`config.mk`:
```
export PLATFORM = asap7
export DESIGN_NAME = ula8_sequenciador
export DESIGN_NICKNAME = d
export VERILOG_FILES = /design/src/rtl/ula8_sequenciador_pkg.sv /design/src/rtl/ula8_sequenciador.sv
export SDC_FILE = /design/constraint.sdc
export NUM_CORES = 1
export LEC_CHECK = 0
export ABC_AREA = 1
export BUFFER_PORTS_ARGS = -buffer_cell BUFx2_ASAP7_75t_R
export CAP_MARGIN = 20
export CORE_MARGIN = 1
export CORE_UTILIZATION = 45
export CORNER = TC
export CTS_CLUSTER_DIAMETER = 25
export DETAILED_ROUTE_END_ITERATION = 10
export PLACE_DENSITY_LB_ADDON = 0.15
export RECOVER_POWER = 100
export SLEW_MARGIN = 20
export SYNTH_ARGS = -nofsm -noshare
export SYNTH_HDL_FRONTEND = slang
export SYNTH_SLANG_ARGS = --single-unit
```
`constraint.sdc`:
```
# times in ps, capacitances in fF
create_clock -name clk -period 368 [get_ports clk]
set_clock_uncertainty 10 [all_clocks]
set_input_delay 18.4 -clock clk [delete_from_list [all_inputs] [get_ports clk]]
set_output_delay 18.4 -clock clk [all_outputs]
set_load 1 [all_outputs]
```
`src/rtl/ula8_sequenciador_pkg.sv`:
```
// Shared definitions for the 8-bit sequencer over the 4-bit ULA:
// operation codes, ULA X-code constants and FSM state encoding.
package ula8_sequenciador_pkg;

    typedef enum logic [1:0] {
        OP_ADD = 2'b00,
        OP_SUB = 2'b01,
        OP_SLT = 2'b10,
        OP_BEQ = 2'b11
    } op_t;

    typedef enum logic [2:0] {
        S_IDLE = 3'd0,
        S_LO   = 3'd1,
        S_HI   = 3'd2,
        S_FIX  = 3'd3,
        S_DONE = 3'd4
    } state_t;

    // ULA op code packed as {x0, x1, x2}
    localparam logic [2:0] XC_ADD = 3'b000;
    localparam logic [2:0] XC_SUB = 3'b100;
    localparam logic [2:0] XC_CMP = 3'b111;

    function automatic logic [2:0] xcode(input op_t op);
        case (op)
            OP_ADD:  return XC_ADD;
            OP_SUB:  return XC_SUB;
            default: return XC_CMP;
        endcase
    endfunction

endpackage

```
`src/rtl/ula8_sequenciador.sv`:
```
// Initiator for the external combinational 4-bit ULA: runs 8-bit ADD/SUB/SLT/BEQ
// as a low-nibble pass, a high-nibble pass and, when a carry/borrow crosses the
// nibble boundary, a fix-up pass that adds/subtracts 1 on the high nibble.
//
// state  | meaning
// -------+--------------------------------------------------------------
// IDLE   | waiting for start; ULA inputs held at 0
// LO     | low nibbles on the ULA; capture low result, carry, eq/lt
// HI     | high nibbles on the ULA; capture high result, carry, eq/lt
// FIX    | ADD/SUB only: propagate low-nibble carry/borrow into high nibble
// DONE   | done pulse; result and flags valid and held
module ula8_sequenciador
    import ula8_sequenciador_pkg::*;
(
    input  logic       clk,
    input  logic       rst_n,
    input  logic       start,
    input  logic [1:0] op,
    input  logic [7:0] a,
    input  logic [7:0] b,
    output logic       busy,
    output logic       done,
    output logic [7:0] result,
    output logic       flag_zero,
    output logic       flag_carry,
    output logic [3:0] ula_a,
    output logic [3:0] ula_b,
    output logic       ula_x0,
    output logic       ula_x1,
    output logic       ula_x2,
    input  logic [3:0] ula_f0,
    input  logic [3:0] ula_igual,
    input  logic [3:0] ula_menor
);

    state_t     st, nxt;
    op_t        op_q;
    logic [7:0] a_q, b_q;
    logic [3:0] r_lo, r_hi;
    logic       c, hc, lo_eq, lo_lt;
    logic [2:0] xc;
    logic       carry_now;
    logic       is_arith;
    logic       less, equal, fix_c;
    logic [7:0] arith_res;

    assign is_arith = (op_q == OP_ADD) || (op_q == OP_SUB);

    // The ULA exposes no carry: ADD wrapped if the sum is below an addend,
    // SUB borrowed if the minuend is below the subtrahend.
    assign carry_now = (op_q == OP_ADD) ? (ula_f0 < ula_a) : (ula_a < ula_b);
    assign less      = ula_menor[0] | (ula_igual[0] & lo_lt);
    assign equal     = ula_igual[0] & lo_eq;
    assign fix_c     = (op_q == OP_ADD) ? (ula_f0 == 4'h0) : (r_hi == 4'h0);
    assign arith_res = {ula_f0, r_lo};

    // State register
    always_ff @(posedge clk or negedge rst_n) begin
        if (!rst_n) st <= S_IDLE;
        else        st <= nxt;
    end

    // Next state and ULA drive
    always_comb begin
        nxt    = st;
        busy   = (st != S_IDLE);
        done   = 1'b0;
        ula_a  = 4'h0;
        ula_b  = 4'h0;
        xc     = 3'b000;
        case (st)
            S_IDLE: if (start) nxt = S_LO;
            S_LO: begin
                ula_a = a_q[3:0];
                ula_b = b_q[3:0];
                xc    = xcode(op_q);
                nxt   = S_HI;
            end
            S_HI: begin
                ula_a = a_q[7:4];
                ula_b = b_q[7:4];
                xc    = xcode(op_q);
                nxt   = (is_arith && c) ? S_FIX : S_DONE;
            end
            S_FIX: begin
                ula_a = r_hi;
                ula_b = 4'h1;
                xc    = xcode(op_q);
                nxt   = S_DONE;
            end
            S_DONE: begin
                done = 1'b1;
                nxt  = S_IDLE;
            end
            default: nxt = S_IDLE;
        endcase
    end

    assign ula_x0 = xc[2];
    assign ula_x1 = xc[1];
    assign ula_x2 = xc[0];

    // Operand latch, per-pass captures and result/flag registers
    always_ff @(posedge clk or negedge rst_n) begin
        if (!rst_n) begin
            op_q       <= OP_ADD;
            a_q        <= 8'h00;
            b_q        <= 8'h00;
            r_lo       <= 4'h0;
            r_hi       <= 4'h0;
            c          <= 1'b0;
            hc         <= 1'b0;
            lo_eq      <= 1'b0;
            lo_lt      <= 1'b0;
            result     <= 8'h00;
            flag_zero  <= 1'b0;
            flag_carry <= 1'b0;
        end else begin
            case (st)
                S_IDLE: begin
                    if (start) begin
                        op_q <= op_t'(op);
                        a_q  <= a;
                        b_q  <= b;
                    end
                end
                S_LO: begin
                    r_lo  <= ula_f0;
                    c     <= carry_now;
                    lo_eq <= ula_igual[0];
                    lo_lt <= ula_menor[0];
                end
                S_HI: begin
                    r_hi <= ula_f0;
                    hc   <= carry_now;
                    if (nxt == S_DONE) begin
                        case (op_q)
                            OP_SLT: begin
                                result     <= {7'b0, less};
                                flag_zero  <= ~less;
                                flag_carry <= 1'b0;
                            end
                            OP_BEQ: begin
                                result     <= {7'b0, equal};
                                flag_zero  <= ~equal;
                                flag_carry <= 1'b0;
                            end
                            default: begin
                                result     <= arith_res;
                                flag_zero  <= (arith_res == 8'h00);
                                flag_carry <= carry_now;
                            end
                        endcase
                    end
                end
                S_FIX: begin
                    r_hi       <= ula_f0;
                    result     <= arith_res;
                    flag_zero  <= (arith_res == 8'h00);
                    flag_carry <= hc | fix_c;
                end
                default: ;
            endcase
        end
    end

endmodule

```
### Word-level counts from Yosys, hierarchy flattened

Index checks and enable logic that the tools add are counted.

| cells by class | value |
|---|---|
| magnitude comparators | 2 |
| eq/ne operators | 9 |
| multiplexer cells | 19 |
| bitwise gates (word level) | 6 |
| reduce and logical (&&, ||, !) cells | 14 |

Operators with widths:

| kind | number |
|---|---|
| case mux 8 bit (2 select lines) | 2 |
| case mux 4 bit (3 select lines) | 2 |
| case mux 3 bit (4 select lines) | 1 |
| two-way mux 3 bit | 3 |
| logical NOT 4 bit | 2 |
| logical NOT 8 bit | 1 |
| < comparator 4 bit | 2 |
| two-way mux 8 bit | 1 |
| == test 3 x 2 -> 1 bit, second input constant | 2 |
| == test 3 bit, second input constant | 2 |
| two-way mux 1 bit | 6 |
| case mux 1 bit (2 select lines) | 3 |
| case mux 3 bit (2 select lines) | 1 |
| == test 2 bit, second input constant | 2 |
| AND reduction 2 bit | 2 |
| OR reduction 2 bit | 2 |
| == test 3 x 1 -> 1 bit, second input constant | 1 |
| logical NOT 3 bit | 1 |
| nonzero test 3 bit | 1 |
| OR reduction 3 bit | 1 |
| AND 1 bit | 2 |
| == test 2 x 1 -> 1 bit, second input constant | 1 |
| logical NOT 2 bit | 1 |
| != test 2 bit, second input constant | 1 |
| 5 further kinds | 7 |

| word-level totals | value |
|---|---|
| flip-flop bits (word level) | 43 |
| input bits | 33 |
| output and inout port bits | 23 |
| logic and storage cells | 63 |

### Longest topological paths before layout

| depth | value |
|---|---|
| word-level depth | 8 |
| depth in mapped cells | 11 |
| gate-level depth less buffers | 11 |

### Worst setup path after synthesis

No wires, ideal clock.

| timing path | value |
|---|---|
| path type | flip-flop to flip-flop |
| from | register st[2] |
| to | register hc |
| library setup time | 24.7 ps |
| arrival | 293.8 ps |
| required time | 333.3 ps |
| slack | 39.5 ps |
| cell stages (with the launch flop) | 11 |
| buffers on the path | 1 |
| period minus slack after synthesis | 328.5 ps |
| cells stage by stage | DFFASRHQNx1 > NAND2x2 > NOR2x2 > BUFx6f > NAND2x1 > AND2x2 > NAND3x1 > OAI21x1 > AOI21x1 > NOR2x1 > AOI21x1 |

| on the way | value |
|---|---|
| longest elaborated chain between the ends | 4 |
| elaborated cells on any way between the ends | 8 |
| classes of those cells | 2 x order compare; 3 x eq/ne; 3 x mux |

RTL lines:

| item | RTL line | source |
|---|---|---|
| start, declared | ula8_sequenciador.sv:36 | `state_t st, nxt;` |
| start signal, assigned | ula8_sequenciador.sv:60 | `else st <= nxt;` |
| == test 3 x 2 -> 1 bit (tied with other cells) | ula8_sequenciador.sv:71 | `case (st)` |
| case mux 4 bit (3 select lines) | ula8_sequenciador.sv:71 |  |
| < comparator 4 bit | ula8_sequenciador.sv:51 | `assign carry_now = (op_q == OP_ADD) ? (ula_f0 < ula_a) : (ula_a < ula_b);` |
| two-way mux 1 bit | ula8_sequenciador.sv:51 |  |
| end signal, assigned | ula8_sequenciador.sv:135 | `hc <= carry_now;` |
| end, declared | ula8_sequenciador.sv:40 | `logic c, hc, lo_eq, lo_lt;` |

Several ways; a longest one is shown, not always the timed one.
A chain may end at the register's enable or synchronous reset.

### Final worst setup path

| timing path | value |
|---|---|
| from | register st[0] |
| to | output port ula_a[0] |

| on the way | value |
|---|---|
| longest elaborated chain between the ends | 2 |
| elaborated cells on any way between the ends | 4 |
| classes of those cells | 3 x eq/ne; 1 x mux |

RTL lines:

| item | RTL line | source |
|---|---|---|
| == test 3 x 2 -> 1 bit or == test 3 x 1 -> 1 bit (tied branches) | ula8_sequenciador.sv:71 |  |
| case mux 4 bit (3 select lines) (*) | ula8_sequenciador.sv:71 |  |
| end, declared | ula8_sequenciador.sv:26 | `output logic [3:0] ula_a,` |

Mark *: on every way between the ends. The rest lies on a longest branch, timed or not.

==> out/qor.txt <==
die outline width -> 11.1 microns
number of max-cap violations -> 0
Worst EP arrival -> 321 ps
worst min path class -> in2reg
CTS Buf Count -> 5
element type at the critical path end -> output pin
Area growth, synth to finish -> 33.1%
Detail Route Antenna Nets -> 0
Port Buffer Count -> 49
DR vias/cell -> 5.87
DIE AREA -> 123 sq um
Reg area -> 16.3 sq um
routability cong. -> 0.542
M3 wire length -> 405 microns
Tmin final -> 349 ps
# diodes -> 0
vias in the first global route -> 2708
clk slew on worst S/H paths -> 44 ps
Hold WS -> 3.78 ps
M4 wire length -> 63 microns
io pins -> 56
row count -> 33
Achievable Freq -> 2.86 GHz
most frequent cells in the layout -> BUFx2 (111), INVx1 (47), DFFASRHQNx1 (43), TIEHIx1 (43), AO21x1 (33)
DR pass1 iterations -> 3
CORE AREA -> 80.4 sq um
final std cells w/o fill -> 487
Avg Cell Area, Syn -> 0.139 sq um
routed wire length -> 782 microns
GRT Util Overall -> 8.08%
Area contributors post-synth -> DFFASRHQNx1 (44%), AO21x1 (7.8%), NOR2x1 (6.9%), INVx1 (5.4%), AND3x1 (4.3%)
CTS tree -> done
most common cell after layout, fill and taps aside -> BUFx2
Final HPWL DP -> 556 microns
DRT iter0 DRCs -> 47
Worst-Margin Slew -> 176 ps
post-synth top area share -> 44.0%
wire length on M2 -> 289 microns
path type of the worst setup path -> reg2out
largest net degree at the start of global routing -> 42
PD cells -> 16900 mW/mm^2
status -> complete, no violations
Gate Count Post-Synth -> 266
area of the multi-input gates -> 17.5 sq um
total of warnings raised by yosys -> 1
H-tree Lvls -> 2
Netlist Area Pre-Place -> 37.0 sq um
clk sinks -> 43
critical path launch point type -> flop
Die Span Y -> 11.1 microns
Root Driver -> BUFx2
GRT overflow -> 0
Synth cell types -> 28
Final #Nets -> 453
RSZ-0062 raised after global routing -> no
Initial Util -> 46.1%
placed cell count -> 420
share of layout cells above drive strength 1 -> 33.7%
post-route DRC violation count -> 0
Max-Slew Margin vs Limit -> 45.0%
vias post-DR -> 2860
clock insertion delay at the later pin of the skew report -> 57 ps
Avg WL per Cell -> 1.61 microns
largest area contributor in the synthesized netlist -> DFFASRHQNx1
CTS max path bufs -> 2
FF+latch count, synth -> 43
Fillers -> 484
Worst EP required -> 340 ps
first-pass GRT wire length -> 1250 microns
Leak -> 32.7 nW
total negative setup slack -> 0 ps
Peak supply drop -> 3.97 mV
Max Fanout on Critical Path -> 7
Hold Fails Final Rpt -> 0
final period utilization -> 95.0%
Slew Limit Fails -> 0
post-synthesis sequential area ratio -> 44.0%
Final setup viols -> 0
==> cell families (layout without fill, tap and decap cells) <==
logic type / count (synthesis) / after routing / share of synthesized area (%)
flip-flops: 43 / 43 / 44.0
AND/OR/NAND/NOR: 91 / 91 / 26.5
other: 1 / 43 / 0.118
buffers and inverters: 59 / 172 / 8.23
AO/OA/AOI/OAI: 69 / 69 / 19.7
XOR/XNOR: 3 / 3 / 1.42
==> registers in the layout, summed over array words and instances (netlist names) <==
| register | cells |
|---|---|
| st | 3 |
| b_q | 8 |
| result | 8 |
| lo_lt | 1 |
| r_lo | 4 |
| c | 1 |
| a_q | 8 |
| lo_eq | 1 |
| flag_zero | 1 |
| r_hi | 4 |
| flag_carry | 1 |
| op_q | 2 |
| hc | 1 |
==> per-stage QoR <==
stage / instance area (sq um) / setup WS (ps) / util [%] / total power (W)
after floorplan: 38.9 / 39.5 / - / 0.000635
after global placement: 44.2 / 21.3 / 55.0 / 0.000719
after detailed placement: 44.2 / 18.5 / 55.0 / 0.000724
after CTS: 49.2 / 4.12 / 61.3 / 0.000831
after global routing: 49.3 / 3.52 / 61.3 / 0.000865
final: 49.3 / 18.5 / 61.3 / 0.000831
==> final timing paths <==
path	start	slack, ps	endpoint	cells after the start
min in group asynchronous	rst_n	8	result[1]$_DFFE_PN0P_	3
max in group asynchronous	rst_n	257	result[3]$_DFFE_PN0P_	4
min	ula_menor[0]	4	lo_lt$_DFFE_PN0P_	4
max reg2reg	st[0]$_DFF_PN0_	22	hc$_DFFE_PN0P_	9
max	st[0]$_DFF_PN0_	19	ula_a[0]	7
min reg2reg	flag_zero$_DFFE_PN0P_	44	flag_zero$_DFFE_PN0P_	1
==> cell usage after synthesis <==
master	number
DFFASRHQNx1	43
INVx2	2
OR3x1	2
AND3x1	18
AOI22x1	5
TIEHIx1	1
OR5x1	1
AO22x1	7
NOR2x2	3
OA21x2	3
AOI21x1	10
OA211x2	3
OR4x1	3
NAND2x1	15
NAND3x1	6
NOR2x1	29
NAND3x2	4
XOR2x1	3
NAND2x2	2
AO21x1	33
OAI21x1	8
BUFx2	7
AND2x2	4
INVx1	46
INVx4	3
NOR3x1	3
AND5x1	1
BUFx6f	1
==> area by class of cell <==
type / instances / share of cell area (%)
clock buffer: 8 / 1.98
inverter: 51 / 4.76
multi-input combinational: 163 / 35.4
sequential: 43 / 33.1
tap: 66 / 3.91
tie: 43 / 3.82
timing repair buffer: 113 / 17.0
==> power breakdown <==
group          switching, W  internal, W
clock network     0.0000454    0.0000479
registers         0.0000413     0.000223
logic              0.000270     0.000204
==> per-layer routing <==
| layer | GRT usage, % | up-vias | part of all wire (%) |
|---|---|---|---|
| M7 | 0 | - | 0 |
| M2 | 18.0 | 1588 | 37 |
| M4 | 2.14 | 28 | 8.1 |
| M5 | 2.01 | 0 | 3.1 |
| M1 | - | 1123 | - |
| M3 | 17.1 | 121 | 52 |
| M6 | 0 | 0 | 0 |
==> critical path, cell delays in order (launching register included) <==
cell,delay [ps]
DFFASRHQNx1,95
BUFx3,42
NOR2x1,28
INVx1,23
OAI21x1,21
INVx1,19
NAND2x1,15
BUFx2,21
==> what timing repair did <==
item / 4_1_cts / 5_1_grt
gates resized for setup: 0 / 1
setup buffers: 2 / 4
hold buffers: 53 / 0
endpoints found under the setup margin: 1 / 1
endpoints found under the hold margin: 73 / 0
(Power assumes the default switching activity.)
